$ cat config.mk
export PLATFORM = ihp-sg13g2
export DESIGN_NAME = dac121s101_hctrl
export DESIGN_NICKNAME = d
export VERILOG_FILES = /design/src/rtl/dac_ctrl_pkg.sv /design/src/rtl/dac_code_conv.sv /design/src/rtl/dac121s101_hctrl.sv
export SDC_FILE = /design/constraint.sdc
export NUM_CORES = 1
export LEC_CHECK = 0
export ABC_AREA = 1
export BUFFER_PORTS_ARGS = -buffer_cell sg13g2_buf_2
export CORE_ASPECT_RATIO = 1.4
export CORE_MARGIN = 22
export CORE_UTILIZATION = 45
export DETAILED_ROUTE_END_ITERATION = 16
export MAX_ROUTING_LAYER = Metal4
export PLACE_DENSITY = 0.68
export SLEW_MARGIN = 10
export SYNTH_ARGS = -nofsm -noshare
export SYNTH_HDL_FRONTEND = slang
export SYNTH_SLANG_ARGS = --single-unit
export TNS_END_PERCENT = 10
$ cat constraint.sdc
create_clock -name CLK_HIGH -period 1.3 [get_ports CLK_HIGH]
set_input_delay 0 -clock CLK_HIGH [delete_from_list [all_inputs] [get_ports CLK_HIGH]]
set_output_delay 0 -clock CLK_HIGH [all_outputs]
set_load 0.05 [all_outputs]
$ cat src/rtl/dac_ctrl_pkg.sv
// Shared types and constants for the DAC121S101 host controller.
package dac_ctrl_pkg;

    localparam int FRAME_W = 16;
    localparam int CODE_W  = 12;

    localparam logic [1:0] PD_NORMAL = 2'b00;
    localparam logic [1:0] PD_1K     = 2'b01;
    localparam logic [1:0] PD_100K   = 2'b10;
    localparam logic [1:0] PD_HIZ    = 2'b11;

    typedef enum logic [1:0] {
        IDLE,
        SETUP,
        SHIFT,
        HOLD
    } state_t;

    function automatic logic [FRAME_W-1:0] build_frame(input logic [1:0] pd,
                                                       input logic [CODE_W-1:0] code);
        return {2'b00, pd, code};
    endfunction

endpackage

$ cat src/rtl/dac_code_conv.sv
// Signed 16-bit sample -> 12-bit offset-binary DAC code with rounding and positive saturation.
// One register stage; no backpressure, out_vld simply follows in_vld by one cycle.
module dac_code_conv
    import dac_ctrl_pkg::*;
(
    input  logic              core_clk,
    input  logic              arst_n,
    input  logic [15:0]       din,
    input  logic              in_vld,
    output logic [CODE_W-1:0] code,
    output logic              out_vld
);

    logic [15:0] sum;
    logic [15:0] sat;
    logic        ovf;
    logic        unused_lsb;

    // Adding +8 rounds to nearest; only a positive input can overflow.
    assign sum        = din + 16'd8;
    assign ovf        = ~din[15] & sum[15];
    assign sat        = ovf ? 16'h7FFF : sum;
    assign unused_lsb = ^sat[3:0];

    always_ff @(posedge core_clk or negedge arst_n) begin
        if (!arst_n) begin
            code    <= '0;
            out_vld <= 1'b0;
        end else begin
            code    <= {~sat[15], sat[14:4]};
            out_vld <= in_vld;
        end
    end

endmodule

$ cat src/rtl/dac121s101_hctrl.sv
// Serialises signed samples into DAC121S101 frames (nSYNC/SCLK/DIN) with a 1-entry input buffer.
// nSYNC falls two edges after acceptance; DATA_READY drops while the buffer holds a word.
module dac121s101_hctrl
    import dac_ctrl_pkg::*;
#(
    parameter int HALF_PERIOD   = 8,
    parameter int SETUP_CYC     = 8,
    parameter int SYNC_HIGH_CYC = 4
) (
    input  logic        CLK_HIGH,
    input  logic        RST_N,
    input  logic        EN,
    input  logic [15:0] DATA_IN,
    input  logic [1:0]  DATA_PD,
    input  logic        DATA_VALID,
    output logic        DATA_READY,
    output logic        DAC_nSYNC,
    output logic        DAC_SCLK,
    output logic        DAC_DIN,
    output logic        BUSY,
    output logic        FRAME_DONE
);

    localparam logic [15:0] SETUP_LAST = 16'(SETUP_CYC - 1);
    localparam logic [15:0] HALF_LAST  = 16'(HALF_PERIOD - 1);
    localparam logic [15:0] BIT_LAST   = 16'(2 * HALF_PERIOD - 1);
    localparam logic [15:0] HOLD_LAST  = 16'(SYNC_HIGH_CYC - 1);
    localparam logic [15:0] GAP_MIN    = 16'(SYNC_HIGH_CYC);

    state_t               state;
    logic [15:0]          cnt;
    logic [3:0]           bit_idx;
    logic [FRAME_W-2:0]   shreg;
    logic                 run;
    logic                 buf_full;
    logic [15:0]          buf_dat;
    logic [1:0]           buf_pd;
    logic [CODE_W-1:0]    code;
    logic                 code_vld;
    logic                 conv_in_vld;
    logic                 accept;
    logic                 launch;
    logic [FRAME_W-1:0]   frame_new;

    assign DATA_READY  = EN & run & ~buf_full;
    assign accept      = DATA_VALID & DATA_READY;
    assign BUSY        = (state != IDLE) | buf_full;
    assign frame_new   = build_frame(buf_pd, code);
    // In IDLE, cnt tracks nSYNC high time so the first frame after reset still honours the gap.
    assign launch      = (state == IDLE) & EN & buf_full & code_vld & (cnt >= GAP_MIN);
    assign conv_in_vld = buf_full & EN & ~launch;

    dac_code_conv u_conv (
        .core_clk (CLK_HIGH),
        .arst_n   (RST_N),
        .din      (buf_dat),
        .in_vld   (conv_in_vld),
        .code     (code),
        .out_vld  (code_vld)
    );

    always_ff @(posedge CLK_HIGH or negedge RST_N) begin
        if (!RST_N) begin
            run      <= 1'b0;
            buf_full <= 1'b0;
            buf_dat  <= '0;
            buf_pd   <= '0;
        end else begin
            run <= 1'b1;
            if (!EN || launch) begin
                buf_full <= 1'b0;
            end else if (accept) begin
                buf_full <= 1'b1;
                buf_dat  <= DATA_IN;
                buf_pd   <= DATA_PD;
            end
        end
    end

    always_ff @(posedge CLK_HIGH or negedge RST_N) begin
        if (!RST_N) begin
            state      <= IDLE;
            cnt        <= '0;
            bit_idx    <= '0;
            shreg      <= '0;
            DAC_nSYNC  <= 1'b1;
            DAC_SCLK   <= 1'b1;
            DAC_DIN    <= 1'b0;
            FRAME_DONE <= 1'b0;
        end else begin
            FRAME_DONE <= 1'b0;
            case (state)
                IDLE: begin
                    if (launch) begin
                        shreg     <= frame_new[FRAME_W-2:0];
                        DAC_DIN   <= frame_new[FRAME_W-1];
                        DAC_nSYNC <= 1'b0;
                        DAC_SCLK  <= 1'b1;
                        bit_idx   <= '0;
                        cnt       <= '0;
                        state     <= SETUP;
                    end else if (cnt < GAP_MIN) begin
                        cnt <= cnt + 16'd1;
                    end
                end
                SETUP: begin
                    if (cnt == SETUP_LAST) begin
                        cnt   <= '0;
                        state <= SHIFT;
                    end else begin
                        cnt <= cnt + 16'd1;
                    end
                end
                SHIFT: begin
                    if (cnt == HALF_LAST) begin
                        DAC_SCLK <= 1'b0;
                    end
                    if (cnt == BIT_LAST) begin
                        cnt      <= '0;
                        DAC_SCLK <= 1'b1;
                        if (bit_idx == 4'd15) begin
                            DAC_nSYNC  <= 1'b1;
                            DAC_DIN    <= 1'b0;
                            FRAME_DONE <= 1'b1;
                            state      <= HOLD;
                        end else begin
                            bit_idx <= bit_idx + 4'd1;
                            DAC_DIN <= shreg[FRAME_W-2];
                            shreg   <= {shreg[FRAME_W-3:0], 1'b0};
                        end
                    end else begin
                        cnt <= cnt + 16'd1;
                    end
                end
                HOLD: begin
                    if (cnt == HOLD_LAST) begin
                        cnt   <= GAP_MIN;
                        state <= IDLE;
                    end else begin
                        cnt <= cnt + 16'd1;
                    end
                end
                default: state <= IDLE;
            endcase
        end
    end

endmodule

* After elaboration in Yosys (flattened, before gate mapping)
Index checks and enable logic that the tools add are counted.
** Storage, ports and cells
- Bits in registers :: 74
- Bits of input ports :: 22
- Output and inout bits :: 6
- Logic and storage cells :: 99
** Operators by class
- Add/sub/neg operators :: 3
- Magnitude comparators :: 2
- Eq/ne operators :: 15
- Mux-type cells :: 37
- Bitwise gates (word level) :: 16
- Reduce and logical (&&, ||, !) cells :: 12
** Operator list (number)
- 16-bit 2-to-1 mux :: 6
- 16-bit case mux with 4 select lines :: 1
- 15-bit 2-to-1 mux :: 3
- 15-bit case mux with 2 select lines :: 1
- 16-bit by 1-bit adder with 16-bit output (second input constant) :: 1
- 16-bit by 4-bit adder with 16-bit output (second input constant) :: 1
- 16-bit by 2-bit equality test with 1-bit output (second input constant) :: 1
- 16-bit by 3-bit equality test with 1-bit output (second input constant) :: 1
- 16-bit by 4-bit equality test with 1-bit output (second input constant) :: 1
- 16-bit by 3-bit >= comparator with 1-bit output (second input constant) :: 1
- 16-bit by 3-bit < comparator with 1-bit output (second input constant) :: 1
- 1-bit 2-to-1 mux :: 13
- 4-bit 2-to-1 mux :: 3
- 2-bit != test (second input constant) :: 6
- 1-bit AND :: 10
- 2-bit 2-to-1 mux :: 5
- 2-bit case mux with 4 select lines :: 1
- 4-bit case mux with 2 select lines :: 1
- 4-bit AND reduction :: 2
- 1-bit case mux with 2 select lines :: 3
- 3-bit AND reduction :: 2
- 2-bit nonzero test :: 3
- 1-bit inverter :: 5
- 5-bit AND reduction :: 1
- other kinds (11) :: 12

* Depth between registers and ports, before layout
Gate-level depths: netlist (run 1).
- Depth after elaboration :: 8
- Depth in mapped cells :: 11
- Depth with buffers taken out :: 10

* Cells and area by module
A second synthesis (run 1) with hierarchy kept.
** Unflattened totals
- Cell total of the unflattened synthesis :: 366
- Area total of the unflattened synthesis :: 6359.4 um^2
** Modules (own cells, without submodules)
- dac121s101_hctrl :: times used 1, cells an instance 309, area each 5287.1 um^2, seq. area each 2988.3 um^2
- dac_code_conv :: times used 1, cells an instance 57, area each 1072.3 um^2, seq. area each 636.9 um^2

* Least setup slack after synthesis (run 1)
Ideal clock, no wire load.
- Path kind :: reg2reg
- Start point :: register buf_dat[3]
- End point :: register u_conv.code[7]
- Library setup time :: 0.128 ns
- Arrival :: 1.264 ns
- Data required time :: 1.172 ns
- Setup slack :: -0.092 ns
- Stages on the path, launching flop included :: 12
- Buffers on the path :: 1
- Period minus slack after synthesis :: 1.392 ns
- Path through :: dfrbpq_1 > nand2_2 > nor3_2 > nand3_1 > nor2_2 > nand2_2 > nor2_2 > nand3_1 > nand2b_2 > nand2b_2 > buf_8 > o21ai_1
** Between the ends
- Word-level cells in the longest chain between the ends :: 3
** RTL lines
- start: declaration :: RTL line dac121s101_hctrl.sv:36 : logic [15:0] buf_dat;
- start signal: assignment :: RTL line dac121s101_hctrl.sv:66 : buf_dat <= '0;
- start signal: assignment :: RTL line dac121s101_hctrl.sv:74 : buf_dat <= DATA_IN;
- 16-bit by 4-bit adder with 16-bit output (*) :: RTL line dac_code_conv.sv:20 : assign sum = din + 16'd8;
- 1-bit AND :: RTL line dac_code_conv.sv:21 : assign ovf = ~din[15] & sum[15];
- 16-bit 2-to-1 mux (*) :: RTL line dac_code_conv.sv:22 : assign sat = ovf ? 16'h7FFF : sum;
- net u_conv.sat[11] :: RTL line dac_code_conv.sv:15 : logic [15:0] sat;
- end signal: assignment :: RTL line dac_code_conv.sv:30 : code <= {~sat[15], sat[14:4]};
- end: declaration :: RTL line dac_code_conv.sv:10 : output logic [CODE_W-1:0] code,
Mark *: on every way through the listed nets, which the timed path passes. The rest lies on a longest branch.
A chain may end at the register's enable or synchronous reset.

* Worst setup path after layout (run 1)
- Start point :: register cnt[7]
- End point :: register cnt[11]
** Between the ends
- Word-level cells in the longest chain between the ends :: 4
- Elaborated cells between the ends (all ways) :: 14
- Classes of those cells :: add/sub (1); order compare (2); eq/ne (4); mux (6); bitwise (1)
** RTL lines
- start: declaration :: RTL line dac121s101_hctrl.sv:31 : logic [15:0] cnt;
- start signal: assignment :: RTL line dac121s101_hctrl.sv:103 : cnt <= cnt + 16'd1;
- start signal: assignment :: RTL line dac121s101_hctrl.sv:111 : cnt <= cnt + 16'd1;
- start signal: assignment :: RTL line dac121s101_hctrl.sv:132 : cnt <= cnt + 16'd1;
- 16-bit by 1-bit adder with 16-bit output / 16-bit by 3-bit >= comparator with 1-bit output (equally long branches)
- 16-bit 2-to-1 mux / 1-bit AND (equally long branches) :: RTL line dac121s101_hctrl.sv:102, dac121s101_hctrl.sv:50
- 16-bit 2-to-1 mux :: RTL line dac121s101_hctrl.sv:94 : if (launch) begin
- 16-bit case mux with 4 select lines :: RTL line dac121s101_hctrl.sv:92 : case (state)
Several ways; a longest one is shown, not always the timed one. The select of a mux whose other input is x is not followed.

==> key figures, run 1 <==
Critical path
  – R2R Path End: cnt[11]
  – Worst R2R Path Depth: 11
  – CP endpoint kind: flip-flop
  – Critical Path RT: 1.49 ns
  – Worst Setup SP: cnt[7]
  – Data arrival, critical path: 1.54 ns
  – Worst reg2reg startpoint: cnt[7]
  – R2R Setup Slk: -0.04 ns
  – Worst setup endpoint: cnt[11]
  – Crit path max fanout: 8
  – Critical path class: flip-flop to flip-flop
  – CP startpoint kind: flip-flop

STA
  – Worst slew margin: 0.898
  – Slew @ Worst Pin: 0.255 ns
  – RSZ-0062 raised after global routing: yes
  – Final setup fails: 11
  – Fin. Hold Viols: 0
  – Hold slack: 0.00827 ns
  – Final Skew: 0.00386 ns
  – Tmin final: 1.34 ns
  – Post-route clock period utilization: 1.03
  – Max-fanout violation count: 1
  – Setup TNS: -0.207 ns
  – Peak Freq: 745 MHz
  – Final Slew Violations: 0
  – Final WS setup: -0.0429 ns

Routing
  – Via density: 5.35
  – Initial DRT Pass Iterations: 4
  – Drt wl/cell: 19.3 um
  – Post-Route WL: 9.76 mm
  – Routed Antenna Nets: 0
  – Initial DRC count: 140
  – Drt drc: 0
  – DR vias: 2,704

Die
  – DIE AREA: 25,600 um2
  – Initial Util: 0.466
  – Well tap count: 0
  – I/O Pins: 28
  – Cell Rows: 35
  – Die X: 142 um
  – Die Y: 181 um
  – Core Area: 12,900 um2

Logic synthesis
  – Mux share of post-synthesis cell area: 0.0275
  – Simple-gate portion of the synthesized area: 0.207
  – Compound-cell area share of the yosys netlist: 0.114
  – Flops & latches, synth: 71
  – Count of cell types in the netlist: 29
  – Register area share after synthesis: 0.579
  – Yosys top cell by area: dfrbpq_1
  – Synth area leaders: dfrbpq_1 (58%), a21oi_1 (5.7%), nand2_1 (5.2%), o21ai_1 (4.4%), nor2_1 (4.0%)
  – Cell Area, Synth: 6000 um2
  – Yosys warning count: 1
  – Post-synthesis cell count: 357
  – Largest family of logic cells by synthesized area: simple AND/OR/NAND/NOR gates
  – Syn Nets: 379
  – Xor and xnor area share after synthesis: 0.0169
  – Post-synth top area share: 0.579
  – Avg Cell Area, Syn: 16.8 um2

Finish
  – Most frequent cells in the layout: buf_1 (67), dfrbpq_1 (64), inv_1 (39), buf_2 (39), nand2_1 (38)
  – Share of cells above drive strength 1: 0.238
  – Leading cell type in the layout, fill and taps excluded: buf_1
  – Ant diodes: 0
  – Final #Nets: 520
  – Area Overhead vs Synth: 30.7%

Clock tree
  – CTS tree: built
  – Clk slew on worst S/H paths: 0.03 ns
  – Skew-Pair Late Insertion Delay: 0.33 ns
  – Clock Path Buffers: 2
  – Root Buffer: buf_4
  – Cts bufs inserted: 17
  – # H-tree levels: 4
  – Sink Count: 71

Power
  – Leakage: 368 nW
  – Peak VDD IR: 5.15 mV
  – Pwr dens: 650 nW/um2

Run
  – Max-cap viol count: 0

Place
  – Setup WS pre-CTS: -0.0794 ns
  – Port buffer count: 24
  – RePlAce Congestion: 0.607
  – Final HPWL from detailed placement: 6.99 mm

Global route
  – First-pass GRT wire length: 15.6 mm
  – Grt total ovfl: 0
  – Vias in the first global route: 2,659
  – GRT Total Usage: 0.0749
  – Initial antenna violation count: 0
  – Largest net degree at the start of global routing: 17

Status
  – Status: complete, but fails checks
  – Failing checks: fanout limit, setup timing

Hold path
  – HP Class: input pin to flip-flop
Yosys cell counts:
library cell	number
xnor2_1	7
nand2_1	43
o21ai_1	29
and3_1	1
a21o_1	1
a221oi_1	3
nand3b_1	3
nor2b_1	14
tiehi	1
nand3_1	19
nor2_1	33
nand2b_2	2
buf_2	4
inv_2	1
nand4_1	3
nand2b_1	8
dfrbpq_1	71
mux2_2	1
nor3_1	7
nand2_2	8
nor2_2	2
a22oi_1	2
mux2_1	8
inv_1	35
a21oi_1	38
and2_1	2
buf_1	9
buf_8	1
nor3_2	1
what timing repair did:
item	4_1_cts	5_1_grt
hold endpoints to repair	21	0
setup buffers	7	12
resized for setup	11	40
gates cloned	0	0
pin swaps	3	25
setup endpoints to repair	31	51
hold buffers	17	0
per-stage QoR:
| stage | area, um2 | instances | util | power, mW |
|---|---|---|---|---|
| after floorplan | 6000 | 357 | - | 3.45 |
| after global placement | 6760 | 444 | 0.524 | 3.55 |
| after detailed placement | 6760 | 444 | 0.524 | 3.57 |
| after CTS | 7570 | 494 | 0.587 | 5.13 |
| after global routing | 7850 | 505 | 0.609 | 5.29 |
| final | 7850 | 505 | 0.609 | 5.10 |
flip-flops by register name, indices dropped and copies added, names as in the netlist:
name / flops
cnt: 16
shreg: 15
buf_dat: 13
u_conv.code: 12
bit_idx: 4
buf_pd: 2
state: 2
DAC_DIN: 1
DAC_SCLK: 1
DAC_nSYNC: 1
FRAME_DONE: 1
buf_full: 1
run: 1
u_conv.out_vld: 1
power breakdown:
| group | switching (mW) | total (mW) | internal (mW) |
|---|---|---|---|
| Sequential | 0.0528 | 3.21 | 3.16 |
| Combinational | 0.160 | 0.365 | 0.205 |
| Clock | 0.581 | 1.53 | 0.946 |
| Total | 0.793 | 5.10 | 4.31 |
logic make-up (layout without fill, tap and decap cells):
logic type / after synthesis / after routing
buffers and inverters: 50 / 198
DFF: 71 / 71
and+or+nand+nor: 146 / 146
AOI/OAI and AO/OA: 73 / 73
xor gates and xnor gates: 7 / 7
other: 1 / 1
muxes: 9 / 9
critical path: stages, from the launching register on:
cell,delay (ns)
dfrbpq_2,0.19
nor2_2,0.05
nand3_1,0.15
nor2_2,0.10
nand3_1,0.13
buf_2,0.12
nand3_1,0.05
buf_4,0.12
buf_8,0.08
buf_16,0.07
nand3b_1,0.08
o21ai_1,0.06
layer usage:
layer   GRT usage  share of wire  vias up  wire length [um]
Metal5          -              0        -                 0
Metal1          -              -     1519                 -
Metal4          0          0.021        0               208
Metal2      0.155           0.62     1143              6100
Metal3     0.0707           0.35       42              3450
how the worst min path moves through the flow:
stage / startpoint / cells past startpoint / to / slack (ns)
after CTS: DATA_VALID / 3 / buf_dat[11] / 0.0001
after detailed placement: DATA_IN[6] / 3 / buf_dat[6] / 0.18
after global placement: DATA_IN[5] / 3 / buf_dat[5] / 0.17
after floorplan: RST_N / 0 / DAC_DIN / 0.1
after global routing: DATA_VALID / 3 / buf_dat[11] / 0.01
final: DATA_VALID / 3 / buf_dat[11] / 0.008
final cells by class:
| cell class | instances | area (um2) |
|---|---|---|
| inverter | 36 | 207 |
| timing repair buffer | 136 | 1400 |
| sequential | 71 | 3490 |
| tie | 1 | 7.26 |
| multi-input combinational | 235 | 2300 |
| clock buffer | 17 | 392 |
| fill | 664 | 5040 |
| clock inverter | 9 | 49.0 |
Power figures use the tool's default switching activity.
==> inputs of run 2 (changes only) <==
--- a/config.mk
+++ b/config.mk
@@ -9,10 +9,10 @@
 export BUFFER_PORTS_ARGS = -buffer_cell sg13g2_buf_2
 export CORE_ASPECT_RATIO = 1.4
 export CORE_MARGIN = 22
-export CORE_UTILIZATION = 45
+export CORE_UTILIZATION = 53
 export DETAILED_ROUTE_END_ITERATION = 16
 export MAX_ROUTING_LAYER = Metal4
-export PLACE_DENSITY = 0.68
+export PLACE_DENSITY = 0.79
 export SLEW_MARGIN = 10
 export SYNTH_ARGS = -nofsm -noshare
 export SYNTH_HDL_FRONTEND = slang
==> key figures, run 2 (synthesis gave the netlist of run 1 again) <==
Place
  – RePlAce Congestion: 0.608
  – Placed cell area: 6730 um2
  – Final HPWL from detailed placement: 7.27 mm
  – Placed cell count: 440
  – Port buffer count: 24
  – Setup WS pre-CTS: -0.0610 ns

Clock tree
  – # H-tree levels: 4
  – Clk slew on worst S/H paths: 0.03 ns
  – Sink Count: 71
  – CTS tree: built
  – Skew-Pair Late Insertion Delay: 0.33 ns
  – Root Buffer: buf_4
  – Cts bufs inserted: 17
  – Clock Path Buffers: 2

Global route
  – First-pass GRT wire length: 17.0 mm
  – Vias in the first global route: 2,722
  – Initial antenna violation count: 0
  – GRT Total Usage: 0.0939
  – Largest net degree at the start of global routing: 17
  – Grt total ovfl: 0

STA
  – Max-fanout violation count: 1
  – Worst slew margin: 0.887
  – Slew @ Worst Pin: 0.283 ns
  – Tmin final: 1.41 ns
  – Peak Freq: 708 MHz
  – Final Slew Violations: 0
  – Setup TNS: -1.62 ns
  – Final Skew: 0.00633 ns
  – Hold slack: 0.225 ns
  – Post-route clock period utilization: 1.09
  – RSZ-0062 raised after global routing: yes
  – Final WS setup: -0.113 ns
  – Fin. Hold Viols: 0
  – Final setup fails: 38

Routing
  – Post-Route WL: 10.9 mm
  – DR vias: 2,929
  – Drt wl/cell: 21.6 um
  – Drt drc: 0
  – Initial DRC count: 148
  – Initial DRT Pass Iterations: 4
  – Via density: 5.80
  – Routed Antenna Nets: 0

Die
  – Well tap count: 0
  – Die X: 134 um
  – Die Y: 170 um
  – I/O Pins: 28
  – Initial Util: 0.536
  – Core Area: 11,200 um2
  – DIE AREA: 22,800 um2
  – Cell Rows: 33

Finish
  – Share of cells above drive strength 1: 0.216
  – Most frequent cells in the layout: buf_1 (70), dfrbpq_1 (65), nand2_1 (39), inv_1 (38), buf_2 (37)
  – Fin util: 0.695
  – Max reg flops: 16
  – Design Area, Final: 7780 um2
  – Leading cell type in the layout, fill and taps excluded: buf_1
  – Area Overhead vs Synth: 29.6%
  – Final #Nets: 520
  – Biggest regs: cnt (16), shreg (15), buf_dat (13)
  – Ant diodes: 0
  – Largest Register: cnt
  – Layout Cells excl Fill: 505

Hold path
  – HP Class: input pin to flip-flop
  – Worst Hold Path Cells: 4
  – Worst Hold End: buf_dat[15]
  – Hold path startpoint: DATA_IN[15]

Status
  – Status: complete, but fails checks
  – Failing checks: fanout limit, setup timing

Run
  – Max-cap viol count: 0

Critical path
  – CP startpoint kind: flip-flop
  – CP endpoint kind: flip-flop
  – Data arrival, critical path: 1.61 ns
  – R2R Setup Slk: -0.11 ns
  – R2R Path End: cnt[8]
  – Critical path class: flip-flop to flip-flop
  – Crit path max fanout: 4
  – Worst R2R Path Depth: 10
  – Worst reg2reg startpoint: cnt[7]
  – Critical Path RT: 1.50 ns

Power
  – Peak VDD IR: 6.59 mV
  – Pwr Total: 5.13 mW
  – Leakage: 272 nW
  – Pwr dens: 659 nW/um2
## run 2: cell count changes in the layout (fill, tap and decap cells not counted), sizes merged
cell / delta
buf: -1
dlygate4sd3: +1
## run 2: per-layer routing
| metal | up-vias | wire, um | GRT usage |
|---|---|---|---|
| Metal1 | 1531 | - | - |
| Metal2 | 1291 | 6600 | 0.202 |
| Metal3 | 107 | 3640 | 0.0823 |
| Metal4 | 0 | 679 | 0.00126 |
| Metal5 | - | 0 | - |
## run 2: area by class of cell
type	instances	area (um2)
sequential	71	3490
fill	506	3410
multi-input combinational	235	2270
timing repair buffer	136	1370
clock buffer	17	392
inverter	36	209
clock inverter	9	49.0
tie	1	7.26
## run 2: worst max path at each step
stage | slack, ns | from | end
2_1_floorplan | -0.09 | buf_dat[3] | u_conv.code[7]
4_1_cts | -0.03 | buf_dat[3] | u_conv.code[7]
6_report | -0.11 | cnt[7] | cnt[8]
3_3_place_gp | -0.03 | cnt[14] | state[1]
3_5_place_dp | -0.06 | cnt[8] | state[0]
5_1_grt | -0.25 | cnt[7] | cnt[8]
## run 2: report_power, final
group	internal, mW	switching (mW)	total (mW)
Combinational	0.207	0.172	0.380
Sequential	3.16	0.0558	3.21
Clock	0.946	0.595	1.54
Total	4.31	0.823	5.13
## run 2: worst max-delay path: stages (launching register included)
cell	delay, ns
dfrbpq_2	0.20
nor2_2	0.06
nand3_1	0.15
nor2_2	0.11
nand3_1	0.17
nand2_2	0.09
nand3_1	0.15
nand2b_1	0.13
buf_1	0.10
nand2_2	0.04
a21oi_1	0.09
## run 2: timing repair
item / CTS / global route
hold endpoints to repair: 20 / 0
setup buffers: 12 / 9
setup endpoints to repair: 42 / 54
gates resized for setup: 18 / 26
pin swaps: 12 / 27
hold buffers: 18 / 0
